$ cat src/rtl/ex_pkg.sv
// ex_pkg: shared types and constants for the decode-to-execute issue stage.
//   - op_idx_e : bit positions of the one-hot op_en vector
//   - RV32I opcode / funct3 / funct7 encodings used by the decoder
//   - issue_t  : one decoded entry, held in both the main and skid registers
package ex_pkg;

    localparam int XLEN    = 32;
    localparam int NUM_OPS = 13;

    typedef enum logic [3:0] {
        OP_ADD  = 4'd0,
        OP_SUB  = 4'd1,
        OP_XOR  = 4'd2,
        OP_OR   = 4'd3,
        OP_AND  = 4'd4,
        OP_SLL  = 4'd5,
        OP_SRL  = 4'd6,
        OP_SRA  = 4'd7,
        OP_SLT  = 4'd8,
        OP_SLTU = 4'd9,
        OP_EQ   = 4'd10,
        OP_GE   = 4'd11,
        OP_GEU  = 4'd12
    } op_idx_e;

    localparam logic [6:0] OPC_OP     = 7'b0110011;
    localparam logic [6:0] OPC_OP_IMM = 7'b0010011;
    localparam logic [6:0] OPC_BRANCH = 7'b1100011;
    localparam logic [6:0] OPC_LUI    = 7'b0110111;
    localparam logic [6:0] OPC_AUIPC  = 7'b0010111;

    // ALU funct3 encodings (shared by OP and OP-IMM)
    localparam logic [2:0] F3_ADD  = 3'b000;
    localparam logic [2:0] F3_SLL  = 3'b001;
    localparam logic [2:0] F3_SLT  = 3'b010;
    localparam logic [2:0] F3_SLTU = 3'b011;
    localparam logic [2:0] F3_XOR  = 3'b100;
    localparam logic [2:0] F3_SRL  = 3'b101;
    localparam logic [2:0] F3_OR   = 3'b110;
    localparam logic [2:0] F3_AND  = 3'b111;

    // Branch funct3 encodings
    localparam logic [2:0] F3_BEQ  = 3'b000;
    localparam logic [2:0] F3_BNE  = 3'b001;
    localparam logic [2:0] F3_BLT  = 3'b100;
    localparam logic [2:0] F3_BGE  = 3'b101;
    localparam logic [2:0] F3_BLTU = 3'b110;
    localparam logic [2:0] F3_BGEU = 3'b111;

    localparam logic [6:0] F7_ZERO = 7'b0000000;
    localparam logic [6:0] F7_ALT  = 7'b0100000;

    typedef struct packed {
        logic [NUM_OPS-1:0] op_en;
        logic [XLEN-1:0]    op_a;
        logic [XLEN-1:0]    op_b;
        logic [4:0]         rd;
        logic               wb_en;
        logic               is_branch;
        logic               br_inv;
        logic               illegal;
    } issue_t;

endpackage

$ cat src/rtl/ex_op_decode.sv
// ex_op_decode: purely combinational RV32I ALU/branch/LUI/AUIPC decoder.
//   instr   : raw instruction
//   pc      : instruction address (AUIPC operand a)
//   rs1_val : rs1 register value
//   rs2_val : rs2 register value
//   dec     : decoded issue_t (one-hot op_en, operands, rd, flags)
module ex_op_decode
    import ex_pkg::*;
(
    input  logic [XLEN-1:0] instr,
    input  logic [XLEN-1:0] pc,
    input  logic [XLEN-1:0] rs1_val,
    input  logic [XLEN-1:0] rs2_val,
    output issue_t          dec
);

    logic [6:0] opcode;
    logic [2:0] funct3;
    logic [6:0] funct7;
    logic [4:0] rd_field;
    logic       f7_zero;
    logic       f7_alt;
    logic [XLEN-1:0] imm_i;
    logic [XLEN-1:0] imm_u;
    logic [XLEN-1:0] shamt;

    assign opcode   = instr[6:0];
    assign rd_field = instr[11:7];
    assign funct3   = instr[14:12];
    assign funct7   = instr[31:25];
    assign f7_zero  = (funct7 == F7_ZERO);
    assign f7_alt   = (funct7 == F7_ALT);
    assign imm_i    = {{20{instr[31]}}, instr[31:20]};
    assign imm_u    = {instr[31:12], 12'b0};
    assign shamt    = {27'b0, instr[24:20]};

    op_idx_e         op;
    logic            legal;
    logic            is_br;
    logic            inv;
    logic [XLEN-1:0] a;
    logic [XLEN-1:0] b;

    // NOTE: every signal written here gets a default first, so no path leaves one unassigned and no latch is inferred.
    always_comb begin
        op    = OP_ADD;
        legal = 1'b0;
        is_br = 1'b0;
        inv   = 1'b0;
        a     = rs1_val;
        b     = rs2_val;

        case (opcode)
            OPC_OP: begin
                case (funct3)
                    F3_ADD:  begin legal = f7_zero | f7_alt; op = f7_alt ? OP_SUB : OP_ADD; end
                    F3_SLL:  begin legal = f7_zero; op = OP_SLL;  end
                    F3_SLT:  begin legal = f7_zero; op = OP_SLT;  end
                    F3_SLTU: begin legal = f7_zero; op = OP_SLTU; end
                    F3_XOR:  begin legal = f7_zero; op = OP_XOR;  end
                    F3_SRL:  begin legal = f7_zero | f7_alt; op = f7_alt ? OP_SRA : OP_SRL; end
                    F3_OR:   begin legal = f7_zero; op = OP_OR;   end
                    default: begin legal = f7_zero; op = OP_AND;  end
                endcase
            end
            OPC_OP_IMM: begin
                b = imm_i;
                case (funct3)
                    F3_ADD:  begin legal = 1'b1; op = OP_ADD;  end
                    F3_SLL:  begin legal = f7_zero; op = OP_SLL; b = shamt; end
                    F3_SLT:  begin legal = 1'b1; op = OP_SLT;  end
                    F3_SLTU: begin legal = 1'b1; op = OP_SLTU; end
                    F3_XOR:  begin legal = 1'b1; op = OP_XOR;  end
                    F3_SRL:  begin
                        legal = f7_zero | f7_alt;
                        op    = f7_alt ? OP_SRA : OP_SRL;
                        b     = shamt;
                    end
                    F3_OR:   begin legal = 1'b1; op = OP_OR;   end
                    default: begin legal = 1'b1; op = OP_AND;  end
                endcase
            end
            OPC_BRANCH: begin
                is_br = 1'b1;
                // Only eq/ge/geu compares exist; the other three branches invert them.
                case (funct3)
                    F3_BEQ:  begin legal = 1'b1; op = OP_EQ;              end
                    F3_BNE:  begin legal = 1'b1; op = OP_EQ;  inv = 1'b1; end
                    F3_BLT:  begin legal = 1'b1; op = OP_GE;  inv = 1'b1; end
                    F3_BGE:  begin legal = 1'b1; op = OP_GE;              end
                    F3_BLTU: begin legal = 1'b1; op = OP_GEU; inv = 1'b1; end
                    F3_BGEU: begin legal = 1'b1; op = OP_GEU;             end
                    default: legal = 1'b0;
                endcase
            end
            OPC_LUI: begin
                legal = 1'b1;
                a     = '0;
                b     = imm_u;
            end
            OPC_AUIPC: begin
                legal = 1'b1;
                a     = pc;
                b     = imm_u;
            end
            default: legal = 1'b0;
        endcase
    end

    // Illegal encodings collapse to an all-zero payload with only the illegal flag set.
    always_comb begin
        dec = '0;
        if (legal) begin
            dec.op_en[op]  = 1'b1;
            dec.op_a       = a;
            dec.op_b       = b;
            // Branch rd field carries immediate bits, not a register.
            dec.rd         = is_br ? 5'd0 : rd_field;
            dec.wb_en      = !is_br && (rd_field != 5'd0);
            dec.is_branch  = is_br;
            dec.br_inv     = inv;
        end else begin
            dec.illegal    = 1'b1;
        end
    end

endmodule

$ cat src/rtl/ex_op_issue.sv
// ex_op_issue: decode-to-execute issue stage with a 2-entry skid buffer.
//   clk, rst          : clock, synchronous active-high reset
//   flush             : drop every held entry and the flush-cycle input
//   in_valid/in_ready : upstream handshake (in_ready is a flop output)
//   instr, pc, rs1_val, rs2_val : instruction and operands to decode
//   out_valid/out_ready : downstream handshake, 1 cycle accept-to-valid
//   op_en, op_a, op_b, rd, wb_en, is_branch, br_inv, illegal : issued entry
module ex_op_issue
    import ex_pkg::*;
#(
    parameter int XLEN_P    = XLEN,
    parameter int NUM_OPS_P = NUM_OPS
) (
    input  logic                 clk,
    input  logic                 rst,
    input  logic                 flush,
    input  logic                 in_valid,
    output logic                 in_ready,
    input  logic [XLEN_P-1:0]    instr,
    input  logic [XLEN_P-1:0]    pc,
    input  logic [XLEN_P-1:0]    rs1_val,
    input  logic [XLEN_P-1:0]    rs2_val,
    output logic                 out_valid,
    input  logic                 out_ready,
    output logic [NUM_OPS_P-1:0] op_en,
    output logic [XLEN_P-1:0]    op_a,
    output logic [XLEN_P-1:0]    op_b,
    output logic [4:0]           rd,
    output logic                 wb_en,
    output logic                 is_branch,
    output logic                 br_inv,
    output logic                 illegal
);

    issue_t dec;

    ex_op_decode u_decode (
        .instr   (instr),
        .pc      (pc),
        .rs1_val (rs1_val),
        .rs2_val (rs2_val),
        .dec     (dec)
    );

    issue_t main_q, main_d;
    issue_t skid_q, skid_d;
    logic   main_valid_q, main_valid_d;
    logic   skid_valid_q, skid_valid_d;
    logic   in_ready_q, in_ready_d;

    logic accept;
    logic xfer;

    assign accept = in_valid && in_ready_q;
    assign xfer   = main_valid_q && out_ready;

    always_comb begin
        main_d       = main_q;
        skid_d       = skid_q;
        main_valid_d = main_valid_q;
        skid_valid_d = skid_valid_q;

        if (flush) begin
            // Any transfer this cycle has already been consumed downstream; the input is dropped.
            main_valid_d = 1'b0;
            skid_valid_d = 1'b0;
        end else if (xfer) begin
            if (skid_valid_q) begin
                // in_ready is low whenever skid is full, so no accept can collide here.
                main_d       = skid_q;
                main_valid_d = 1'b1;
                skid_valid_d = 1'b0;
            end else if (accept) begin
                main_d       = dec;
                main_valid_d = 1'b1;
            end else begin
                main_valid_d = 1'b0;
            end
        end else if (accept) begin
            if (main_valid_q) begin
                skid_d       = dec;
                skid_valid_d = 1'b1;
            end else begin
                main_d       = dec;
                main_valid_d = 1'b1;
            end
        end

        // Registered copy of !skid_valid so in_ready leaves this block straight from a flop.
        in_ready_d = !skid_valid_d;
    end

    // NOTE: state updates use <= so every flop samples pre-edge values regardless of statement order.
    always_ff @(posedge clk) begin
        if (rst) begin
            // NOTE: payload registers are reset as well, because the output fields must read zero after reset.
            main_q       <= '0;
            skid_q       <= '0;
            main_valid_q <= 1'b0;
            skid_valid_q <= 1'b0;
            in_ready_q   <= 1'b1;
        end else begin
            main_q       <= main_d;
            skid_q       <= skid_d;
            main_valid_q <= main_valid_d;
            skid_valid_q <= skid_valid_d;
            in_ready_q   <= in_ready_d;
        end
    end

    assign in_ready  = in_ready_q;
    assign out_valid = main_valid_q;
    assign op_en     = main_q.op_en;
    assign op_a      = main_q.op_a;
    assign op_b      = main_q.op_b;
    assign rd        = main_q.rd;
    assign wb_en     = main_q.wb_en;
    assign is_branch = main_q.is_branch;
    assign br_inv    = main_q.br_inv;
    assign illegal   = main_q.illegal;

endmodule

$ cat config.mk
export PLATFORM = asap7
export DESIGN_NAME = ex_op_issue
export DESIGN_NICKNAME = d
export VERILOG_FILES = /design/src/rtl/ex_pkg.sv /design/src/rtl/ex_op_decode.sv /design/src/rtl/ex_op_issue.sv
export SDC_FILE = /design/constraint.sdc
export NUM_CORES = 1
export LEC_CHECK = 0
export BUFFER_PORTS_ARGS = -buffer_cell BUFx4_ASAP7_75t_R
export CORE_MARGIN = 1.5
export CORE_UTILIZATION = 50
export CORNER = BC
export CTS_BUF_LIST = BUFx8_ASAP7_75t_R
export CTS_CLUSTER_SIZE = 28
export DETAILED_ROUTE_END_ITERATION = 10
export PLACE_DENSITY = 0.74
export SYNTH_ARGS = -nofsm -noshare
export SYNTH_HDL_FRONTEND = slang
export SYNTH_SLANG_ARGS = --single-unit
$ cat constraint.sdc
# times in ps, capacitances in fF
create_clock -name clk -period 280 [get_ports clk]
set_input_delay 42 -clock clk [delete_from_list [all_inputs] [get_ports clk]]
set_output_delay 42 -clock clk [all_outputs]
set_load 0.5 [all_outputs]
======== Word level (Yosys, flattened, before mapping) ========
Index checks and enable logic that the tools add are counted.
word-level totals
  bits in registers ....................... 175
  logic and storage cells ................. 94
operators by class
  order comparisons ....................... 2
  eq/ne operators ......................... 14
  mux-type cells .......................... 34
  bitwise operators ....................... 3
  reduce and logical (&&, ||, !) cells .... 22
operators with widths
  kind                number
  $mux 86             5
  $pmux 32 s2         2
  $mux 85             1
  $pmux 4 s7          2
  $mux 32             1
  $pmux 4 s3          2
  $eq 7x6->1 const B  3
  $mux 1              17
  $eq 7x5->1 const B  2
  $reduce_or 2->1     7
  $eq 3x3->1 const B  4
  $reduce_and 4->1    2
  $eq 7x7->1 const B  1
  $logic_not 7->1     1
  $eq 3x2->1 const B  2
  $reduce_or 6->1     1
  $lt 4x5->1 const B  1
  $mux 5              1
  $reduce_bool 5->1   1
  $demux 1 s4         1
  $ge 4x1->1 const B  1
  $logic_and 1x1->1   4
  $pmux 1 s4          1
  $reduce_bool 2->1   2
  other kinds (8)     10

======== Logic depth before layout (Yosys ltp) ========
Gate-level depths: netlist (run 1).
  depth in word-level cells ............... 12
  depth in mapped cells ................... 10
  mapped depth without buffers ............ 7

======== Hierarchy ========
Synthesis (run 1) repeated with hierarchy kept, for this count alone.
unflattened totals
  cells, all modules ...................... 1122
  area, all modules ....................... 139.181 um2
by module, submodules not included
  module        instances  cells each  area an instance (um2)  sequential area each (um2)
  ex_op_issue   1          871         113.243                 51.030
  ex_op_decode  1          251         25.938                  0.000

======== Worst setup path before layout (run 1) ========
No wires, ideal clock.
  path type ............................... input-to-reg
  start ................................... input port instr[5]
  end ..................................... register skid_q[78] (netlist name)
  setup time .............................. 14.0 ps
  arrival ................................. 238.4 ps
  path slack .............................. 27.6 ps
  stages .................................. 10
  path through ............................ BUFx6f -> INVx3 -> OR4x1 -> OR3x2 -> OA211x2 -> BUFx6f -> AO21x1 -> BUFx3 -> OR4x1 -> AOI21x1
between the ends
  word-level cells in the longest chain between the ends .. 7
  elaborated cells between the ends (all ways) .. 14
  classes of those cells .................. order compare (2); eq/ne (5); mux (5); reduce/logical (2)
ends and longest elaborated chain
  what                                                            RTL line             text
  from (decl)                                                     ex_op_issue.sv:19    input logic [XLEN_P-1:0] instr,
  $eq 7x7->1 (tied with other cells)                              ex_op_decode.sv:53   case (opcode)
  $pmux 4 s3                                                      ex_op_decode.sv:53
  $lt 4x5->1 (not written as such) or $ge 4x1->1 (tied branches)  ex_op_decode.sv:114  dec.op_en[op] = 1'b1;
  $logic_and 1x1->1 (not written as such)                         ex_op_decode.sv:114
  $mux 1 (not written as such)                                    ex_op_decode.sv:114
  $demux 1 s4                                                     ex_op_decode.sv:114
  $mux 85 (*)                                                     ex_op_decode.sv:113  if (legal) begin
  to (signal assigned)                                            ex_op_issue.sv:104   skid_q <= skid_d;
  to (decl)                                                       ex_op_issue.sv:46    issue_t skid_q, skid_d;
Mark *: on every way between the ends. The rest lies on a longest branch, timed or not.
A chain may end at the register's enable or synchronous reset.

======== Final worst setup path (run 1) ========
  start ................................... register main_valid_q (netlist: out_valid)
  end ..................................... register main_q, in the netlist op_en[10]
between the ends
  word-level cells in the longest chain between the ends .. 3
  elaborated cells between the ends (all ways) .. 5
  classes of those cells .................. eq/ne (1); mux (1); reduce/logical (3)
ends and longest elaborated chain
  what                                                              RTL line            text
  from (decl)                                                       ex_op_issue.sv:47   logic main_valid_q, main_valid_d;
  from (signal assigned)                                            ex_op_issue.sv:105  main_valid_q <= main_valid_d;
  $logic_and 1x1->1                                                 ex_op_issue.sv:55   assign xfer = main_valid_q && out_ready;
  $ne 2x1->1 (no source line) or $reduce_bool 2->1 (tied branches)  --
  $reduce_and 4->1 (no source line)                                 --
  to (signal assigned)                                              ex_op_issue.sv:103  main_q <= main_d;
  to (decl)                                                         ex_op_issue.sv:45   issue_t main_q, main_d;
Several ways; a longest one is shown, not always the timed one.

==> results of run 1 <==
## per-layer routing
layer	GRT usage (%)	share of wire [%]	wire [um]	up-vias
M1	-	-	-	4474
M2	24.6	39	1400	6124
M3	19.7	45	1620	724
M4	4.29	11	398	118
M5	2.87	3.9	139	0
M6	0	0	0	0
M7	0	0	0	-
## cells in the final DEF (no fill, tap or decap), types with 2 or more instances in the layout
master	Yosys	final
BUFx4	3	220
INVx1	216	215
DFFHQNx1	175	175
OA211x2	123	123
OA21x2	102	102
OR3x1	100	99
NAND2x1	98	97
OAI21x1	53	53
AO22x1	49	49
BUFx3	3	34
AOI211x1	32	32
NOR2x1	23	23
AND3x1	23	22
AOI221x1	20	20
OR2x2	18	18
BUFx8	0	18
AO21x1	13	13
BUFx6f	2	12
AOI21x1	10	10
AND2x2	9	9
OR4x1	6	6
INVx6	0	6
INVx2	1	4
AND4x1	4	3
OR5x1	3	3
AO32x1	3	3
INVx3	1	3
AO221x1	2	2
OR3x2	1	2
AND5x1	2	2
OA31x2	2	2
CKINVDCx6p67	0	2
## kinds of logic after synthesis
| family | share of synthesized area (%) |
|---|---|
| buf+inv | 12.4 |
| compound gates | 34.9 |
| xor+xnor | 0.110 |
| simple gates | 17.6 |
| flops | 35.0 |
## power by group through the flow
stage / clock [mW] / sequential, mW / combinational, mW
finish: 0.719 / 1.00 / 0.354
global route: 0.753 / 1.00 / 0.371
CTS: 0.725 / 1.00 / 0.356
detailed placement: 0 / 1.04 / 0.355
global placement: 0 / 1.04 / 0.354
floorplan: 0 / 1.03 / 0.208
## synth_stat cells, types with 2 or more instances
library cell and instances:
AND2x2 9, AND3x1 23, AND4x1 4, AND5x1 2, AO21x1 13, AO221x1 2, AO22x1 49, AO32x1 3
AOI211x1 32, AOI21x1 10, AOI221x1 20, BUFx2 104, BUFx3 3, BUFx4 3, BUFx6f 2, DFFHQNx1 175
INVx1 216, NAND2x1 98, NOR2x1 23, OA211x2 123, OA21x2 102, OA31x2 2, OAI21x1 53, OR2x2 18
OR3x1 100, OR4x1 6, OR5x1 3
## worst min-delay path by stage
stage	start	endpoint	slack, ps	cells after the start
floorplan	skid_q[28]	skid_q[28]	39	1
global placement	skid_q[22]	skid_q[22]	40	1
detailed placement	skid_q[25]	skid_q[25]	40	1
CTS	rst	skid_q[29]	17	2
global route	rst	skid_q[29]	17	2
finish	rst	skid_q[29]	19	2
## layout make-up
class | count | area (sq um)
Sequential cell | 175 | 51.0
Fill cell | 1521 | 112
Timing Repair Buffer | 266 | 27.2
Multi-Input combinational cell | 701 | 76.8
Inverter | 218 | 9.59
Tap cell | 124 | 3.62
Clock buffer | 18 | 3.15
Clock inverter | 13 | 1.75
## flip-flops by register name (all words and copies together), names as in the netlist
register      count
skid_q           86
op_a             32
op_b             32
op_en            13
rd                5
br_inv            1
illegal           1
in_ready          1
is_branch         1
out_valid         1
skid_valid_q      1
wb_en             1
## through the flow
step	area (sq um)	power [mW]	util, %	hold slack, ps	setup WS (ps)
final	173	2.08	60.8	19.2	46.4
after CTS	173	2.09	60.8	16.5	48.1
after floorplan	146	1.24	-	38.7	27.6
after detailed placement	168	1.39	59.1	39.7	7.01
after global placement	168	1.39	59.1	39.9	8.66
after global routing	173	2.13	60.8	17.3	41.6
## critical path, delay by kind of cell, from the launching register on
family	cells	cell delay (ps)
AOI/OAI and AO/OA	2	39
and+or+nand+nor	4	134
DFF	1	48
==> run metrics, run 1 <==
status finished, final reports clean; Clock Latency Late Sink roughly 50 ps; top_reg_cell synth DFFHQNx1; first-pass iteration count of the detailed router 3; min-delay worst type input pin to register; Synth area leader DFFHQNx1; Area Overhead vs Synth 18.9%; ANT nets after route 0; Crit. End Element register; Post-Syn Area approximately 150 sq um; CP Max Fanout 13; Switch Pwr between 500 and 600 uW; final slew viol count 0; Row Count between 60 and 70; Final Cycle Share between 80 and 90%; Synthesis Warnings 1; largest net degree at the start of global routing between 90 and 100; Die ar. about 400 sq um; ANT cells 0; Synth Instances ~1200; Tmin final 234 ps; Total Nets Final between 1500 and 2000; Worst Path Arrival about 280 ps; GR Overflow Total 0; Req. time, crit path around 330 ps; R2R Setup Slk between 40 and 50 ps; r2r startpoint out_valid; P_int 1.52 mW; CP cell instances OR3x2, AND2x2, OR3x1, OR3x1, OA211x2, OA21x2; CP peak stage delay 53 ps; LEAKAGE approximately 110 nW; fin cells ~1500; Reg power frac 48.3%; Post-CTS Resized 0; vias in the first global route about 10000; setup TNS 0 ps; RSZ-0062 raised after global routing false; CTS max path bufs 2; Post-Syn Nets 1339; DRT iter0 DRCs 244; Synth top area share 35.0%; Seq cells post-synth approximately 180; clock slew at reported path FFs 15 ps; Slew @ Worst Pin about 140 ps; clock tree sinks around 180; Fmax 4.28 GHz; Post-synth ARST share 0%; Max Cap Viol 0; postcts setup bufs 0; Clock power frac 34.6%; worst relative slew slack a little under three fifths; Placed Instances around 1500; # hold bufs at CTS 0; hpwl dp ~2.6 mm; register area share after synthesis between 30% and 40%; sw frac between 20 and 30%; WL final roughly 3.6 mm; Cell variety after synth 35; crit path to op_en[10]; most used cell, CP OR3x1; Worst Skew 3.74 ps; Syn Area/Cell about 0.12 sq um; via-per-instance ratio around 7.6; core area 285 sq um; CTS tree done; pwr dens around 12000 mW/mm^2; CP Launch Point out_valid; most area-consuming cells after synthesis DFFHQNx1 (35%), OA211x2 (9.8%), OA21x2 (7.1%); share of cells above drive strength 1 about two fifths; Die Ht ~20 um; CP max-delay cell OR3x1; TritonCTS Buffers 17; Root Buffer BUFx8; RD Place Congestion roughly 0.55; # setup viols final 0; Worst R2R End op_en[10]; H-tree depth 4; WS Path Type register to register; Peak VDD IR 0.00527 V; port buffer count 220; total track usage approximately a tenth; Boundary Pins 221; DIE WIDTH ~20 um; via count 11400; Post-route DRC 0; crit path launch type register; combinational power share roughly 17%; first-pass GRT wire length about 5.5 mm; worst-case reg-to-reg path depth 6; WL/cell roughly 2.3 um; Fin. Hold Viols 0; Initial Util between 50 and 60%
Power figures use the tool's default switching activity.
==> run 2, diff against run 1 <==
- clock period: 280 -> 223 ps (I/O delays scaled with it)
==> run 2 against run 1 <==
  * Wire length fell by 0.11%
  * Global-route usage down 0.14 points
  * Cell area is 4.1% higher
  * Sequential share of layout area shrank 1.2 points
  * Total power increased by 26%
  * Clock power increased by 24%
  * Count of clock-buffer cells in the layout did not move
  * Critical endpoint is now op_a[24]
  * Via count is 1.5% higher
  * Utilization rose by 2.5 points
  * Highest routed layer unchanged
  * Sequential power rose by 26%
  * Worst setup slack got worse by 34 ps
  * Die area stayed put
==> run metrics, run 2 (same netlist as run 1, synthesis figures left out) <==
port buffer count 220 (unchanged); ANT cells 0 (unchanged); DRT iter0 DRCs 273 (+12%); post-placement worst setup slack -28.3 ps (-35.3 ps); Max Cap Viol 0 (unchanged); worst relative slew slack 61.8% (+6.2 points); Clock Latency Late Sink 50 ps (about the same); Biggest register skid_q; commonest non-fill, non-tap cells in the layout BUFx4 (220), INVx1 (215), DFFHQNx1 (175); Slew @ Worst Pin 122 ps (-19.7 ps); worst hold margin 3.34 ps (-15.8 ps); via-per-instance ratio 7.40 (-1.9%); WS Path Type register to register; total track usage 10.4% (-0.14 points); ANT nets after route 0 (unchanged); Crit. End Element register; LEAKAGE 119 nW (+8.0%); crit path to op_a[24]; share of cells above drive strength 1 42.6% (+2.2 points); Fmax 4.74 GHz (+11%); Area Overhead vs Synth 23.8%; crit path launch type register; Die Ht 20.1 um (unchanged); DIE WIDTH 20.1 um (unchanged); via count 11600 (+1.5%); pwr dens 14500 mW/mm^2 (+21%); CTS tree done; vias in the first global route 10400 (+0.83%); Fin. Hold Viols 0 (unchanged); Boundary Pins 221 (unchanged); Tmin final 211 ps (-22.8 ps); Core Util, Final 63.3% (+2.5 points); # setup viols final 0 (unchanged); r2r startpoint skid_valid_q; # hold bufs at CTS 0 (unchanged); Pwr Total 2.62 mW (+26%); final worst setup slack 12.2 ps (-34.2 ps); Root Buffer BUFx8; largest net degree at the start of global routing 93 (unchanged); max reg flops 86 (unchanged); core area 285 sq um (unchanged); final slew viol count 0 (unchanged); min-delay worst type input pin to register; Row Count 62 (unchanged); first-pass iteration count of the detailed router 4 (+1); Final Cycle Share 94.5% (+11 points); CTS max path bufs 2 (unchanged); WL/cell 2.26 um (-3.6%); clock tree sinks 175 (unchanged); H-tree depth 4 (unchanged); postcts setup bufs 0 (unchanged); Worst Skew 4.05 ps (+0.310 ps); first-pass GRT wire length 5.48 mm (-0.99%); GR Overflow Total 0 (unchanged); TritonCTS Buffers 17 (unchanged); Worst Path Arrival 257 ps (-23 ps); Worst R2R End op_a[24]; Die ar. 403 sq um (unchanged); status finished, final reports clean; hpwl dp 2.61 mm (+1.8%); Post-route DRC 0 (unchanged); Total Nets Final 1566 (+3.6%); CP Max Fanout 29 (+16); worst-case reg-to-reg path depth 7 (+1); commonest non-fill, non-tap cell in the layout BUFx4; RSZ-0062 raised after global routing false; clock slew at reported path FFs 15 ps (about the same); FILL cells 1500 (-1.4%); R2R Setup Slk 12 ps (-34 ps); Initial Util 51.2% (unchanged); RD Place Congestion 0.551 (+0.81%); Req. time, crit path 270 ps (-57 ps); Post-CTS Resized 0 (unchanged); WL final 3.55 mm (-0.11%); Peak VDD IR 0.00579 V (+9.9%); CP Launch Point skid_valid_q
[run 2: changes by cell type in the layout (fill, tap and decap cells not counted), moves of 3 or more]
cell          previous run  this run
BUFx3                   34        63
BUFx6f                  12        36
INVx6                    6         1
CKINVDCx5p33             0         4
INVx5                    0         3
[run 2: area by class of cell]
type / instances / area, sq um / area share, %
inverter: 218 / 9.64 / 5.35
multi-input combinational: 701 / 76.9 / 42.7
sequential: 175 / 51.0 / 28.3
tap: 124 / 3.62 / 2.01
clock buffer: 18 / 3.15 / 1.75
timing repair buffer: 320 / 33.7 / 18.7
clock inverter: 13 / 2.30 / 1.28
[run 2: stage by stage]
stage	cells	area (sq um)	TNS, ps
after floorplan	1206	146	-789
after global placement	1538	175	-3464
after detailed placement	1538	175	-3468
after CTS	1569	180	0
after global routing	1569	180	0
final	1569	180	0
[run 2: worst min path at each step]
stage                           from         end  slack (ps)  cells past startpoint
final                            rst  skid_q[33]           3                      2
after global routing             rst  skid_q[31]           2                      2
after CTS                        rst  skid_q[32]           1                      2
after detailed placement  skid_q[28]  skid_q[28]          40                      1
after global placement    skid_q[38]  skid_q[38]          40                      1
after floorplan           skid_q[28]  skid_q[28]          39                      1
[run 2: where the power goes]
group / switching, mW / leakage (nW) / internal, mW / total, mW
Combinational: 0.193 / 87.1 / 0.275 / 0.468
Sequential: 0.0200 / 28.6 / 1.24 / 1.26
Clock: 0.487 / 3.72 / 0.407 / 0.893
[run 2: routing by layer]
metal / vias to the layer above / wire length [um] / part of all wire (%) / global-route usage (%)
M1: 4582 / - / - / -
M2: 6173 / 1370 / 39 / 24.3
M3: 747 / 1660 / 47 / 20.1
M4: 115 / 382 / 11 / 3.42
M5: 0 / 135 / 3.8 / 2.73
M6: 0 / 0 / 0 / 0
M7: - / 0 / 0 / 0
[run 2: critical path: stages, from the launching register on]
cell	delay (ps)
DFFHQNx1	42
OR3x2	29
AND2x2	21
NOR3x2	24
BUFx6f	25
OA21x2	22
OAI21x1	8
OA211x2	26
==> run 3, diff against run 2 <==
- CELL_PAD_IN_SITES_DETAIL_PLACEMENT: not set -> 0
- CELL_PAD_IN_SITES_GLOBAL_PLACEMENT: not set -> 1
- CORE_UTILIZATION: 50 -> 45
- PLACE_DENSITY: 0.74 -> 0.84
==> run 3 against run 2 <==
  * Via count fell by 1.0%
  * Cell count rose by 0.13%
  * Hold slack improved by 0.52 ps
  * Largest cell class unchanged
  * Highest routed layer unchanged
==> run metrics, run 3 (same netlist as run 1, synthesis figures left out) <==
status finished, final reports clean; CP peak stage delay 42 ps (about the same); pwr dens 14700 mW/mm^2 (+0.94%); Slew @ Worst Pin 107 ps (-15.0 ps); Die ar. 441 sq um (+9.4%); via count 11500 (-1.0%); setup TNS 0 ps (unchanged); Fin. Hold Viols 0 (unchanged); # hold bufs at CTS 0 (unchanged); max reg flops 86 (unchanged); Worst Skew 3.62 ps (-0.426 ps); r2r startpoint skid_valid_q; Crit. End Element register; Worst Hold End skid_q[34]; Finished Cell Area 179 sq um (-0.82%); Final Cycle Share 95.5% (+0.96 points); CP max-delay cell DFFHQNx1; Peak VDD IR 0.00615 V (+6.3%); Fmax 4.70 GHz (-1.0%); first-pass GRT wire length 5.54 mm (+1.1%); H-tree depth 4 (unchanged); first-pass iteration count of the detailed router 4 (unchanged); Max Cap Viol 0 (unchanged); Worst Path Arrival 251 ps (-7 ps); hold depth 2 (unchanged); Post-route DRC 0 (unchanged); RSZ-0062 raised after global routing false; Tmin final 213 ps (+2.13 ps); Root Buffer BUFx8; FILL cells 1729 (+15%); Area after DPL 174 sq um (-0.55%); crit path launch type register; CP cell instances OR3x2, AND2x2, NOR3x2, BUFx4f, NAND2x1, OR3x1, AOI21x1; WL final 3.63 mm (+2.2%); worst-case reg-to-reg path depth 7 (unchanged); commonest non-fill, non-tap cell in the layout BUFx4; via-per-instance ratio 7.32 (-1.1%); DRT iter0 DRCs 309 (+13%); Row Count 66 (+6.5%); port buffer count 220 (unchanged); share of cells above drive strength 1 42.4% (-0.24 points); Worst R2R End op_b[31]; hpwl dp 2.67 mm (+2.3%); largest net degree at the start of global routing 93 (unchanged); hold_sp rst; Core Util, Final 56.0% (-7.3 points); CP Launch Point skid_valid_q; RD Place Congestion 0.571 (+3.8%); core area 319 sq um (+12%); Total Nets Final 1559 (-0.45%); WS Path Type register to register; Clock Latency Late Sink 51 ps (about the same); Die Ht 21.0 um (+4.6%); LEAKAGE 119 nW (-0.76%); clock slew at reported path FFs 16 ps (about the same); Initial Util 45.6% (-5.6 points); postcts setup bufs 0 (unchanged); total track usage 9.78% (-0.57 points); WL/cell 2.31 um (+2.1%); CTS tree done; worst relative slew slack 66.4% (+4.7 points); worst hold margin 3.86 ps (+0.517 ps); Biggest register skid_q; Boundary Pins 221 (unchanged); fin cells 1571 (+0.13%); final slew viol count 0 (unchanged); vias in the first global route 10400 (-0.048%); clock tree sinks 175 (unchanged); CP Max Fanout 10 (-66%); ANT cells 0 (unchanged); commonest non-fill, non-tap cells in the layout BUFx4 (220), INVx1 (215), DFFHQNx1 (175); DIE WIDTH 21.0 um (+4.6%); min-delay worst type input pin to register; CTS max path bufs 2 (unchanged); Post-CTS Resized 0 (unchanged); GR Overflow Total 0 (unchanged); Area Overhead vs Synth 22.8%; TritonCTS Buffers 17 (unchanged); # setup viols final 0 (unchanged); Req. time, crit path 261 ps (-9 ps); Placed Instances 1539 (+0.065%); ANT nets after route 0 (unchanged); R2R Setup Slk 10 ps (-2 ps)
[run 3: changes by cell type in the layout (fill, tap and decap cells not counted), sizes merged]
| cell | before | now |
|---|---|---|
| INV | 226 | 230 |
| CKINVDC | 5 | 2 |
| BUF | 338 | 331 |
[run 3: layout make-up]
type / count / area [sq um] / area share, %
Sequential cell: 175 / 51.0 / 28.5
Clock buffer: 18 / 3.15 / 1.76
Timing Repair Buffer: 313 / 32.5 / 18.2
Multi-Input combinational cell: 701 / 76.9 / 43.0
Clock inverter: 14 / 1.75 / 0.979
Tap cell: 132 / 3.85 / 2.15
Inverter: 218 / 9.64 / 5.39
[run 3: stage by stage]
stage | power, mW | setup slack, ps
2_1_floorplan | 1.56 | -15.1
3_3_place_gp | 1.76 | -29.4
3_5_place_dp | 1.76 | -31.8
4_1_cts | 2.64 | 12.3
5_1_grt | 2.69 | 2.46
6_report | 2.62 | 10.1
[run 3: worst max path at each step]
stage,slack [ps],cells past startpoint,end
finish,10,7,op_b[31]
global route,2,7,op_b[31]
CTS,12,7,op_b[31]
detailed placement,-32,9,skid_q[78]
global placement,-29,9,skid_q[78]
floorplan,-15,10,rd[1]
[run 3: report_power, final]
part	total [mW]	internal, mW	switching [mW]
Combinational	0.463	0.271	0.192
Sequential	1.26	1.24	0.0198
Clock	0.902	0.409	0.493
[run 3: routing by layer]
layer  routed length [um]  share of wire [%]  GRT usage [%]
M3                   1640                 45           18.1
M5                    165                4.5           3.08
M6                      0                  0              0
M2                   1450                 40           23.0
M7                      0                  0              0
M4                    380                 10           3.79
[run 3: critical path: cells and delay by family, from the launching register on]
family | cells | cell delay, ps
and+or+nand+nor | 5 | 123
AOI/OAI and AO/OA | 1 | 9
buffers and inverters | 1 | 25
DFF | 1 | 42
